**config.mk**
```make
export PLATFORM = asap7
export DESIGN_NAME = mant_mul_iter_flat
export DESIGN_NICKNAME = d
export VERILOG_FILES = /design/src/rtl/mant_mul_iter_if.sv /design/src/rtl/mant_mul_iter.sv /design/src/flat_wrapper.sv
export SDC_FILE = /design/constraint.sdc
export NUM_CORES = 1
export LEC_CHECK = 0
export CAP_MARGIN = 20
export CORE_MARGIN = 1.5
export CORE_UTILIZATION = 58
export CORNER = BC
export DETAILED_ROUTE_END_ITERATION = 16
export DONT_BUFFER_PORTS = 1
export GPL_ROUTABILITY_DRIVEN = 0
export PLACE_DENSITY = 0.79
export SLEW_MARGIN = 20
export SYNTH_ARGS = -nofsm -noshare
export SYNTH_HDL_FRONTEND = slang
export SYNTH_SLANG_ARGS = --single-unit
```
**constraint.sdc**
```tcl
# times in ps, capacitances in fF
create_clock -name clk_i -period 370 [get_ports clk_i]
set_input_delay 55.5 -clock clk_i [delete_from_list [all_inputs] [get_ports clk_i]]
set_output_delay 55.5 -clock clk_i [all_outputs]
set_load 10 [all_outputs]
```
**src/rtl/mant_mul_iter_if.sv**
```systemverilog
// Operand/result bundle for the iterative mantissa multiplier.
// Handshake: a transfer happens on a rising clk edge where valid and ready are both high; valid never waits on ready.
interface mant_mul_iter_if #(
    parameter int DWIDTH = 11
);
    logic                  in_valid_i;
    logic                  in_ready_o;
    logic [DWIDTH-1:0]     a_i;
    logic [DWIDTH-1:0]     b_i;
    logic                  norm_i;
    logic                  out_valid_o;
    logic                  out_ready_i;
    logic [2*DWIDTH-1:0]   prod_o;
    logic [DWIDTH-1:0]     mant_o;
    logic [1:0]            exp_inc_o;
    logic                  inexact_o;

    modport slave (
        input  in_valid_i, a_i, b_i, norm_i, out_ready_i,
        output in_ready_o, out_valid_o, prod_o, mant_o, exp_inc_o, inexact_o
    );

    modport master (
        output in_valid_i, a_i, b_i, norm_i, out_ready_i,
        input  in_ready_o, out_valid_o, prod_o, mant_o, exp_inc_o, inexact_o
    );
endinterface

```
**src/rtl/mant_mul_iter.sv**
```systemverilog
// Iterative mantissa multiplier: RADIX_BITS multiplier bits per cycle, then an
// optional normalise + round-to-nearest-even step; result held until accepted.
module mant_mul_iter #(
    parameter int DWIDTH     = 11,
    parameter int RADIX_BITS = 1
) (
    input  logic             clk_i,
    input  logic             rst_i,
    mant_mul_iter_if.slave   bus,
    output logic [1:0]       dbg_state
);
    localparam int ITER = (DWIDTH + RADIX_BITS - 1) / RADIX_BITS;
    localparam int BW   = ITER * RADIX_BITS;
    localparam int PW   = 2 * DWIDTH;
    localparam int CW   = (ITER < 2) ? 1 : $clog2(ITER);

    typedef enum logic [1:0] {IDLE, CALC, ROUND, DONE} state_t;

    state_t              state_q, state_d;
    logic [PW-1:0]       a_sh_q;
    logic [BW-1:0]       b_q;
    logic                norm_q;
    logic [PW-1:0]       acc_q;
    logic [CW-1:0]       cnt_q;
    logic [PW-1:0]       prod_q;
    logic [DWIDTH-1:0]   mant_q;
    logic [1:0]          exp_inc_q;
    logic                inexact_q;

    logic [PW-1:0]       pp;
    logic [DWIDTH-1:0]   m_sel;
    logic [DWIDTH-1:0]   mant_n;
    logic [1:0]          exp_n;
    logic                top, guard, sticky, round_up;

    // The product is below 2^PW, so accumulating modulo 2^PW stays exact and
    // multiplicand bits shifted past PW can be dropped.
    assign pp = a_sh_q * PW'(b_q[RADIX_BITS-1:0]);

    always_ff @(posedge clk_i) begin
        if (rst_i) state_q <= IDLE;
        else       state_q <= state_d;
    end

    always_comb begin
        state_d = state_q;
        case (state_q)
            IDLE:    if (bus.in_valid_i) state_d = CALC;
            CALC:    if (cnt_q == CW'(ITER - 1)) state_d = ROUND;
            ROUND:   state_d = DONE;
            DONE:    if (bus.out_ready_i) state_d = IDLE;
            default: state_d = IDLE;
        endcase
    end

    always_comb begin
        top    = acc_q[PW-1];
        m_sel  = acc_q[PW-2:DWIDTH-1];
        guard  = acc_q[DWIDTH-2];
        sticky = |acc_q[DWIDTH-3:0];
        if (top) begin
            m_sel  = acc_q[PW-1:DWIDTH];
            guard  = acc_q[DWIDTH-1];
            sticky = |acc_q[DWIDTH-2:0];
        end
        round_up = guard & (sticky | m_sel[0]);
        mant_n   = m_sel + {{(DWIDTH-1){1'b0}}, round_up};
        exp_n    = {1'b0, top};
        // Rounding an all-ones mantissa carries out into the next binade.
        if (round_up && (&m_sel)) begin
            mant_n = {1'b1, {(DWIDTH-1){1'b0}}};
            exp_n  = {1'b0, top} + 2'd1;
        end
    end

    always_ff @(posedge clk_i) begin
        if (rst_i) begin
            a_sh_q    <= '0;
            b_q       <= '0;
            norm_q    <= 1'b0;
            acc_q     <= '0;
            cnt_q     <= '0;
            prod_q    <= '0;
            mant_q    <= '0;
            exp_inc_q <= '0;
            inexact_q <= 1'b0;
        end else begin
            case (state_q)
                IDLE: begin
                    if (bus.in_valid_i) begin
                        a_sh_q <= PW'(bus.a_i);
                        b_q    <= BW'(bus.b_i);
                        norm_q <= bus.norm_i;
                        acc_q  <= '0;
                        cnt_q  <= '0;
                    end
                end
                CALC: begin
                    acc_q  <= acc_q + pp;
                    a_sh_q <= a_sh_q << RADIX_BITS;
                    b_q    <= b_q >> RADIX_BITS;
                    cnt_q  <= cnt_q + CW'(1);
                end
                ROUND: begin
                    prod_q    <= acc_q;
                    mant_q    <= norm_q ? mant_n : acc_q[PW-1:DWIDTH];
                    exp_inc_q <= norm_q ? exp_n : 2'd0;
                    inexact_q <= norm_q & (guard | sticky);
                end
                default: ;
            endcase
        end
    end

    assign bus.in_ready_o  = (state_q == IDLE);
    assign bus.out_valid_o = (state_q == DONE);
    assign bus.prod_o      = prod_q;
    assign bus.mant_o      = mant_q;
    assign bus.exp_inc_o   = exp_inc_q;
    assign bus.inexact_o   = inexact_q;
    assign dbg_state       = state_q;
endmodule

```
**src/flat_wrapper.sv**
```systemverilog
// flat-port wrapper written by rule: the top's interface ports become plain ports
module mant_mul_iter_flat 
#(
    parameter int DWIDTH     = 11,
    parameter int RADIX_BITS = 1
)
  (clk_i, rst_i, dbg_state, bus_in_valid_i, bus_a_i, bus_b_i, bus_norm_i, bus_out_ready_i, bus_in_ready_o, bus_out_valid_o, bus_prod_o, bus_mant_o, bus_exp_inc_o, bus_inexact_o);
  mant_mul_iter_if #(.DWIDTH(DWIDTH)) bus_i ();
  input  logic clk_i;
  input  logic rst_i;
  output logic [1:0] dbg_state;
  input wire logic [$bits(bus_i.in_valid_i)-1:0] bus_in_valid_i;
  input wire logic [$bits(bus_i.a_i)-1:0] bus_a_i;
  input wire logic [$bits(bus_i.b_i)-1:0] bus_b_i;
  input wire logic [$bits(bus_i.norm_i)-1:0] bus_norm_i;
  input wire logic [$bits(bus_i.out_ready_i)-1:0] bus_out_ready_i;
  output wire logic [$bits(bus_i.in_ready_o)-1:0] bus_in_ready_o;
  output wire logic [$bits(bus_i.out_valid_o)-1:0] bus_out_valid_o;
  output wire logic [$bits(bus_i.prod_o)-1:0] bus_prod_o;
  output wire logic [$bits(bus_i.mant_o)-1:0] bus_mant_o;
  output wire logic [$bits(bus_i.exp_inc_o)-1:0] bus_exp_inc_o;
  output wire logic [$bits(bus_i.inexact_o)-1:0] bus_inexact_o;
  assign bus_i.in_valid_i = bus_in_valid_i;
  assign bus_i.a_i = bus_a_i;
  assign bus_i.b_i = bus_b_i;
  assign bus_i.norm_i = bus_norm_i;
  assign bus_i.out_ready_i = bus_out_ready_i;
  assign bus_in_ready_o = bus_i.in_ready_o;
  assign bus_out_valid_o = bus_i.out_valid_o;
  assign bus_prod_o = bus_i.prod_o;
  assign bus_mant_o = bus_i.mant_o;
  assign bus_exp_inc_o = bus_i.exp_inc_o;
  assign bus_inexact_o = bus_i.inexact_o;
  mant_mul_iter #(.DWIDTH(DWIDTH), .RADIX_BITS(RADIX_BITS)) u_core (.clk_i(clk_i), .rst_i(rst_i), .bus(bus_i), .dbg_state(dbg_state));
endmodule
```
### Word level (Yosys, flattened, before mapping)

Index checks and enable logic that the tools add are counted.

* register bits after elaboration: 98
* input bits: 27
* output and inout port bits: 40

* reduce and logical (&&, ||, !) cells: 9
* bitwise gates (word level): 4
* $add $sub $neg: 4
* muxes and demuxes: 19
* eq/ne operators: 7
* $mul: 1

Operators by type and width (number)
* case mux 22 bit (2 select lines): 2
* two-way mux 11 bit: 4
* two-way mux 22 bit: 2
* adder 22 bit: 1
* multiplier 22 x 1 -> 22 bit: 1
* case mux 11 bit (2 select lines): 1
* adder 11 x 1 -> 11 bit: 1
* AND reduction 11 bit: 1
* two-way mux 2 bit: 5
* OR reduction 10 bit: 1
* OR reduction 9 bit: 1
* case mux 2 bit (4 select lines): 1
* case mux 4 bit (2 select lines): 1
* adder 4 x 1 -> 4 bit, second input constant: 1
* equality test 2 bit, second input constant: 2
* equality test 4 bit, second input constant: 1
* two-way mux 4 bit: 1
* != test 2 bit, second input constant: 2
* AND reduction 2 bit: 2
* AND reduction 3 bit: 1
* adder 1 x 1 -> 2 bit, second input constant: 1
* bitwise AND 1 bit: 2
* equality test 2 x 1 -> 1 bit, second input constant: 1
* logical NOT 2 bit: 1
* other kinds (5): 7

### Depth between registers and ports, before layout

Gate-level depths: netlist of the first run.

* depth in word-level cells: 7
* depth in mapped cells: 15

### Worst setup path after synthesis of the first run

OpenSTA, ideal clock, no wires.

* path kind: register to register
* start: register u_core.b_q[0]
* end: register u_core.acc_q[20]
* setup slack: -20.6 ps
* setup time: 15.3 ps
* cell stages (with the launch flop): 16
* buffers on the path: 4
* arrival: 375.2 ps
* required time: 354.7 ps
* cell sequence: DFFHQNx1 BUFx6f BUFx6f BUFx8 BUFx4f NOR2x1 FAx1 OA21x2 OA33x2 OA211x2 OR5x1 AO32x2 OA211x2 XNOR2x1 OA211x2 AOI21x1

* word-level cells in the longest chain between the ends: 3

Ends and longest elaborated chain
* start: declaration: RTL line mant_mul_iter.sv:21 `logic [BW-1:0] b_q;`
* start signal: assignment: RTL line mant_mul_iter.sv:92 `b_q <= BW'(bus.b_i);`
* start signal: assignment: RTL line mant_mul_iter.sv:101 `b_q <= b_q >> RADIX_BITS;`
* multiplier 22 x 1 -> 22 bit: RTL line mant_mul_iter.sv:38 `assign pp = a_sh_q * PW'(b_q[RADIX_BITS-1:0]);`
* adder 22 bit: RTL line mant_mul_iter.sv:99 `acc_q <= acc_q + pp;`
* case mux 22 bit (2 select lines): RTL line mant_mul_iter.sv:88 `case (state_q)`
* end signal: assignment: RTL line mant_mul_iter.sv:99
* end: declaration: RTL line mant_mul_iter.sv:23 `logic [PW-1:0] acc_q;`

Every way passes these cells.
A chain may end at the register's enable or synchronous reset.

### Final worst setup path of the first run

Ends and elaborated chain as after synthesis.

==> results of run 1 <==
## layer usage
| layer | vias to the layer above | share of wire (%) | GRT usage, % |
|---|---|---|---|
| M1 | 2704 | - | - |
| M2 | 3848 | 34 | 19.13 |
| M3 | 418 | 52 | 20.03 |
| M4 | 62 | 11 | 2.768 |
| M5 | 0 | 2.5 | 2.186 |
| M6 | 0 | 0 | 0 |
| M7 | - | 0 | 0 |
## cell families after synthesis
group,count (synthesis),synth area share [%]
adders and majority gates,13,1.766
buffers and inverters,157,10.77
and+or+nand+nor,264,24.15
xor gates and xnor gates,33,5.326
AOI/OAI and AO/OA,251,29.62
DFF,98,28.36
## cells in the final DEF, fill, tap and decap left out, types with 16 or more instances in the layout
cell      netlist  final
DFFHQNx1       98     97
INVx1          76     76
OA211x2        62     62
AO21x1         55     55
NAND2x1        53     52
AND2x2         51     51
NOR2x1         39     38
OR3x1          38     38
OR2x2          30     30
OA21x2         29     29
AOI211x1       25     25
XNOR2x2        20     20
OAI21x1        17     17
AOI21x1        17     17
AND3x1         16     16
## metrics by stage
stage               power, mW  instance area (um2)  hold slack, ps
floorplan              0.7922                101.2           38.22
global placement       0.7817                97.26           39.32
CTS                     1.047                99.48          0.3685
detailed placement     0.7849                97.26           39.45
finish                  1.046                99.63           4.699
global route            1.070                99.63          0.2940
## Yosys cell counts (all sizes together)
cell    number
AND4         9
AND2        51
OAI21       17
XOR2         8
NOR3         3
DFFHQN      98
OR2         33
OR5          2
INV         77
AO31         1
AO32        12
AND3        17
OA21        29
AO221        7
AOI211      25
MAJ         12
AOI22        4
XNOR2       25
OA22         2
NAND3        5
AO211        1
BUF         80
OA33         1
AO22         3
OA211       62
OAI22       15
AO21        55
OR4          9
AND5         1
NAND2       53
FA           1
AOI21       17
OR3         42
NOR2        39
## layout make-up
class | instances | area [um2]
clock inverters | 2 | 0.1750
inverters | 77 | 3.383
flip-flops and latches | 98 | 28.59
multi-input cells | 561 | 61.44
fillers | 861 | 70.44
well taps | 96 | 2.799
clock buffers | 14 | 1.895
repair buffers | 14 | 1.341
## sequential cells by signal, summed over array words and instances, names as in the netlist
| name | flops |
|---|---|
| u_core.a_sh_q | 22 |
| u_core.acc_q | 22 |
| u_core.bus.prod_o | 22 |
| u_core.b_q | 11 |
| u_core.bus.mant_o | 11 |
| u_core.cnt_q | 4 |
| u_core.bus.exp_inc_o | 2 |
| u_core.dbg_state | 2 |
| u_core.bus.inexact_o | 1 |
| u_core.norm_q | 1 |
## where the power goes
part	switching, mW	internal, mW	leakage [nW]
registers	0.0387	0.448	16.1
logic	0.184	0.101	47.5
clock network	0.142	0.132	1.72
## how the worst max path moves through the flow
stage                  startpoint          endpoint  cells past startpoint
global route        u_core.b_q[0]  u_core.acc_q[20]                     11
floorplan           u_core.b_q[0]  u_core.acc_q[20]                     15
global placement    u_core.b_q[0]  u_core.acc_q[20]                     11
detailed placement  u_core.b_q[0]  u_core.acc_q[20]                     11
CTS                 u_core.b_q[0]  u_core.acc_q[20]                     11
finish              u_core.b_q[0]  u_core.acc_q[20]                     11
==> qor.csv, run 1 <==
metric,value,unit
status,"finished, final reports clean",
ios,67,
drtPass1Iterations,4,
wl_m4,212,um
wl,1996,um
hold_depth,1,
numCtsBuffers,9,
reg2reg_setup_slack,12,ps
min_path_type,in -> reg,
insertion_delay,51,ps
ctsResizeCount,0,
fin_cells,862,
crit_path_max_incr_delay,57,ps
worst_slew_pin_slew,142.8,ps
clk_path_buf_depth,2,
path_clk_slew,22,ps
reg2reg_depth,11,
fp-row-count,48,
ys_ff_latch,98,
final_max_slew_viol_count,0,
cts_hold_buf,2,
synth_top_area_share,28.36,%
ant_nets,0,
initial_utilization,59.24,%
max_freq,2.789,GHz
start_kind,register,
ys_types,48,
root_buffer,BUFx4,
cts_sinks,98,
numPortBuffers,0,
wl_m2,687,um
worstPathMaxFanout,6,
setup_slack,11.51,ps
worst_slew_margin_rel,55.38,%
fin_crit_sh,96.89,%
die_area,261.8,um2
synth_warnings,1,
areaGrowthSynthToFinish,-1.115,%
crit_chain,NOR3x1 > FAx1 > OA21x2 > OA33x2 > OA211x2 > OR5x1 > AO32x2 > OA211x2 > XNOR2x1 > OA211x2 > AOI21x1,
die_y,16.18,um
synthTopCellsByArea,"DFFHQNx1 (28%), OA211x2 (7.2%), AO21x1 (4.8%)",
num_vias,7032,
grt_pass1_wl,3177,um
layout.nets,789,
num_antenna_cells,0,
finish.utilization,58.58,%
die_width,16.18,um
period_needed,358.5,ps
netlist_area,100.7,um2
rsz0062_at_grt,no,
cts_tree,built,
via_per_inst,8.158,
path_delay_family,compound AO/OA/AOI/OAI gates,
power.leakage,65.22,nW
hold_viol,0,
setup_viol,0,
grt_max_degree,60,
drc_errors,0,
critPathArrivalTime,398,ps
crit_path_frequent_cell,OA211x2,
yosysTopAreaCell,DFFHQNx1,
irDropWorstVdd,3.659,mV
critical_path_class,reg -> reg,
wl_m3,1046,um
grt_pass1_vias,6454,
syn_nets,844,
ys_seq_area_share,28.36,%
cap_violations,0,
reg2reg_to,u_core.acc_q[20],
grt-ovfl-total,0,
min_delay_worst_endpoint,u_core.b_q[4],
fin_skew,3.659,ps
hold_start,rst_i,
post-cts-setup-buffers,0,
drive_gt1_share,33.94,%
track_usage,9.149,%
dp_slack,18.52,ps
htreeDepth,3,
placed_cells,842,
cellPowerDensity,10500,nW/um2
synth_cells,816,
place_hpwl,1415,um
core,170.1,um2
setup_tns,0,ps
cp-end-kind,register,
initialDrtViolationCount,206,
slowest_stage,DFFHQNx2,
worstReg2RegStart,u_core.b_q[0],
cp.buffers_inverters,0,
avgSynthCellArea,0.1235,um2
post_drt_wl_per_cell,2.316,um
critPathRequiredTime,409,ps
Power figures use the tool's default switching activity.
==> run 2, diff against run 1 <==
--- a/config.mk
+++ b/config.mk
@@ -5,14 +5,13 @@
 export SDC_FILE = /design/constraint.sdc
 export NUM_CORES = 1
 export LEC_CHECK = 0
-export CAP_MARGIN = 20
+export CAP_MARGIN = 10
 export CORE_MARGIN = 1.5
-export CORE_UTILIZATION = 58
+export CORE_UTILIZATION = 45
 export CORNER = BC
 export DETAILED_ROUTE_END_ITERATION = 16
 export DONT_BUFFER_PORTS = 1
 export GPL_ROUTABILITY_DRIVEN = 0
-export PLACE_DENSITY = 0.79
 export SLEW_MARGIN = 20
 export SYNTH_ARGS = -nofsm -noshare
 export SYNTH_HDL_FRONTEND = slang
==> run 2 against run 1 <==
Critical path type unchanged. Combinational power about the same. Hold slack lost 1.0 ps. Fmax rose by 0.94%. Critical path depth unchanged. Largest cell class unchanged. Highest routed layer unchanged.
==> qor.csv, run 2 (synthesis results as in run 1) <==
metric,value,unit
status,"finished, final reports clean",
hold_depth,1,
critPathArrivalTime,396,ps
finish.utilization,46.40,%
areaGrowthSynthToFinish,0.08635,%
min_delay_worst_endpoint,u_core.bus.mant_o[10],
post_drt_wl_per_cell,2.317,um
numCtsBuffers,9,
final_cell_mix,"DFFHQNx1 (97), INVx1 (76), OA211x2 (62), AO21x1 (55), NAND2x1 (52)",
rsz0062_at_grt,no,
worstPathMaxFanout,6,
drive_gt1_share,33.94,%
path_clk_slew,24,ps
die_area,322.6,um2
setup_tns,0,ps
cap_violations,0,
final_max_slew_viol_count,0,
place_hpwl,1481,um
reg2reg_setup_slack,15,ps
grt-ovfl-total,0,
cellPowerDensity,10760,nW/um2
placed_cells,857,
post-cts-setup-buffers,0,
start_kind,register,
reg2reg_to,u_core.acc_q[20],
grt_pass1_wl,3200,um
cts_tree,built,
clk_path_buf_depth,2,
drc_errors,0,
reg2reg_depth,11,
min_path_type,in -> reg,
max_freq,2.816,GHz
critPathRequiredTime,411,ps
num_vias,6939,
wl_m2,867,um
cp-end-kind,register,
worst_slew_pin_slew,149.5,ps
worstReg2RegStart,u_core.b_q[0],
final_area,100.8,um2
track_usage,7.506,%
initialDrtViolationCount,196,
fin_crit_sh,95.99,%
fin_skew,4.206,ps
layout_commonest_cell,DFFHQNx1,
root_buffer,BUFx4,
worst_slew_margin_rel,53.27,%
place_area,97.88,um2
insertion_delay,52,ps
numPortBuffers,0,
grt_max_degree,61,
layout.nets,789,
wl_m4,161,um
irDropWorstVdd,3.026,mV
die_width,17.96,um
power.leakage,65.91,nW
critical_path_class,reg -> reg,
grt_pass1_vias,6295,
cts_sinks,98,
ios,67,
num_antenna_cells,0,
ant_nets,0,
setup_viol,0,
initial_utilization,46.36,%
ctsResizeCount,0,
drtPass1Iterations,4,
fp-row-count,54,
hold_viol,0,
highest_layer,M5,
hold_start,rst_i,
wl_m3,947,um
htreeDepth,3,
period_needed,355.1,ps
fin_cells,874,
core,217.3,um2
die_y,17.96,um
wl,2025,um
via_per_inst,7.939,
-- run 2: power breakdown --
group          switching, mW  leakage (nW)  total [mW]  internal [mW]
logic                  0.183          47.7       0.284          0.101
clock network          0.155          2.18       0.315          0.160
registers             0.0382          16.1       0.486          0.448
-- run 2: metrics by stage --
stage	total power, mW	hold WS [ps]	setup WS [ps]
2_1_floorplan	0.7922	38.22	0.4555
4_1_cts	1.089	1.160	17.35
6_report	1.085	3.674	14.85
3_3_place_gp	0.7845	39.23	26.14
5_1_grt	1.115	3.467	6.842
3_5_place_dp	0.7869	39.19	20.29
-- run 2: how the worst max path moves through the flow --
stage / endpoint / from / slack (ps)
after detailed placement: u_core.acc_q[20] / u_core.b_q[0] / 20
after CTS: u_core.acc_q[20] / u_core.b_q[0] / 17
after global routing: u_core.acc_q[20] / u_core.b_q[0] / 7
after global placement: u_core.acc_q[20] / u_core.b_q[0] / 26
after floorplan: u_core.acc_q[20] / u_core.b_q[0] / 0.5
final: u_core.acc_q[20] / u_core.b_q[0] / 15
-- run 2: critical path, stage by stage, from the launching register on --
cell	delay [ps]
DFFHQNx2	56
NOR3x1	19
FAx1	30
OA21x2	23
OA33x2	35
OA211x2	34
OR5x1	31
AO32x2	36
OA211x2	26
XNOR2x1	17
OA211x2	25
AOI21x1	9
-- run 2: per-layer routing --
metal  track usage [%]  vias up
M1                   -     2705
M2               18.43     3855
M3               14.55      333
M4               1.898       46
M5               1.595        0
M6                   0        0
M7                   0        -
-- run 2: repair_timing --
item                       4_1_cts  5_1_grt
hold endpoints to repair         1        0
setup endpoints to repair        0        0
hold buffers                     1        0
-- run 2: cell type report --
type	count	area (um2)
Fill cell	1062	116.5
Tap cell	108	3.149
Inverter	77	3.383
Clock inverter	3	0.7873
Multi-Input combinational cell	561	61.44
Clock buffer	13	2.100
Sequential cell	98	28.59
Timing Repair Buffer	14	1.385
==> run 3, diff against run 2 <==
--- a/config.mk
+++ b/config.mk
@@ -5,6 +5,7 @@
 export SDC_FILE = /design/constraint.sdc
 export NUM_CORES = 1
 export LEC_CHECK = 0
+export ABC_CLOCK_PERIOD_IN_PS = 370
 export CAP_MARGIN = 10
 export CORE_MARGIN = 1.5
 export CORE_UTILIZATION = 45
@@ -12,6 +13,7 @@
 export DETAILED_ROUTE_END_ITERATION = 16
 export DONT_BUFFER_PORTS = 1
 export GPL_ROUTABILITY_DRIVEN = 0
+export SKIP_CTS_REPAIR_TIMING = 1
 export SLEW_MARGIN = 20
 export SYNTH_ARGS = -nofsm -noshare
 export SYNTH_HDL_FRONTEND = slang
==> constraint.sdc (replaced) <==
# times in ps, capacitances in fF
create_clock -name clk_i -period 370 [get_ports clk_i]
set_input_delay 18.5 -clock clk_i [delete_from_list [all_inputs] [get_ports clk_i]]
set_output_delay 18.5 -clock clk_i [all_outputs]
set_load 10 [all_outputs]
==> run 3 against run 2 <==
Clock-buffer cell count decreased by 2. Fmax increased by 0.86%. Hold slack got worse by 0.25 ps. Critical path depth unchanged. Sequential share of layout area decreased by 0.98 points. Non-clock buffer count increased by 52. Largest cell class unchanged. Largest power group unchanged.
==> qor.csv, run 3 (synthesis results as in run 1) <==
metric,value,unit
status,"finished, final reports clean",
worst_slew_pin_slew,175.4,ps
final_max_slew_viol_count,0,
max_freq,2.840,GHz
place_hpwl,1479,um
critPathArrivalTime,395,ps
ios,67,
top_usage_layer,M2,
irDropWorstVdd,3.318,mV
layout_commonest_cell,DFFHQNx1,
critical_path_class,reg -> reg,
die_width,17.96,um
num_antenna_cells,0,
hold_viol,0,
period_needed,352.1,ps
grt_max_degree,61,
fin_skew,5.287,ps
numCtsBuffers,9,
initialDrtViolationCount,237,
post_drt_wl_per_cell,2.248,um
min_path_type,in -> reg,
setup_viol,0,
place_area,97.82,um2
grt.m4_usage,1.693,%
worst_slew_margin_rel,45.17,%
grt.m3_usage,14.31,%
fin_crit_sh,95.16,%
die_y,17.96,um
die_area,322.6,um2
track_usage,7.544,%
start_kind,register,
wl,2082,um
cts_sinks,98,
layout.nets,841,
drive_gt1_share,38.14,%
setup_tns,0,ps
core,217.3,um2
worstPathMaxFanout,6,
num_vias,7239,
fp-row-count,54,
final_cell_mix,"DFFHQNx1 (97), INVx1 (76), OA211x2 (62), AO21x1 (55), BUFx2 (53)",
grt_pass1_wl,3194,um
drc_errors,0,
ant_nets,0,
power.leakage,68.00,nW
via_per_inst,7.817,
grt_pass1_vias,6288,
cts_tree,built,
root_buffer,BUFx4,
nFillCells,1125,
grt-ovfl-total,0,
numPortBuffers,0,
critPathRequiredTime,413,ps
clk_path_buf_depth,2,
cellPowerDensity,10380,nW/um2
initial_utilization,46.36,%
cap_violations,0,
grt_util_m2,18.66,%
insertion_delay,53,ps
htreeDepth,3,
path_clk_slew,24,ps
areaGrowthSynthToFinish,3.662,%
cp-end-kind,register,
drtPass1Iterations,4,
rsz0062_at_grt,no,
hold_ws,3.420,ps
final_area,104.4,um2
==> run 3: final timing paths <==
kind                  from          endpoint  slack (ps)  cells past startpoint
max          u_core.b_q[0]  u_core.acc_q[20]          18                     11
max reg2reg  u_core.b_q[0]  u_core.acc_q[20]          18                     11
min                  rst_i  u_core.acc_q[14]           3                      4
min reg2reg  u_core.b_q[7]     u_core.b_q[7]          41                      1
==> run 3: routing by layer <==
layer,vias up,routed length (um)
M7,-,1
M6,2,1
M5,2,50
M4,52,162
M3,406,978
M2,3967,888
M1,2810,-
==> run 3: per-stage QoR <==
stage	cells	worst slack (ps)	power, mW	utilization (%)
2_1_floorplan	816	0.4555	0.7922	-
3_3_place_gp	857	26.14	0.7843	45.01
3_5_place_dp	857	21.14	0.7866	45.01
4_1_cts	873	18.27	1.063	46.28
5_1_grt	926	12.61	1.114	48.06
6_report	926	17.90	1.084	48.06
==> run 3: worst max-delay path, cell delays in order (launching register included) <==
cell and delay (ps):
DFFHQNx2 56, NOR3x1 19, FAx1 30, OA21x2 23, OA33x2 35, OA211x2 34
OR5x1 30, AO32x2 36, OA211x2 26, XNOR2x1 18, OA211x2 25, AOI21x1 9
==> run 3: cell type report <==
type | instances | area (um2) | area share [%]
clock buffers | 11 | 1.589 | 1.522
clock inverters | 5 | 1.166 | 1.117
inverters | 77 | 3.383 | 3.239
multi-input cells | 561 | 61.44 | 58.83
flip-flops and latches | 98 | 28.59 | 27.38
well taps | 108 | 3.149 | 3.015
repair buffers | 66 | 5.118 | 4.900
==> run 3: where the power goes <==
group / internal [mW] / switching, mW / leakage (nW)
Combinational: 0.116 / 0.193 / 50.1
Clock: 0.126 / 0.163 / 1.85
Sequential: 0.448 / 0.0384 / 16.1
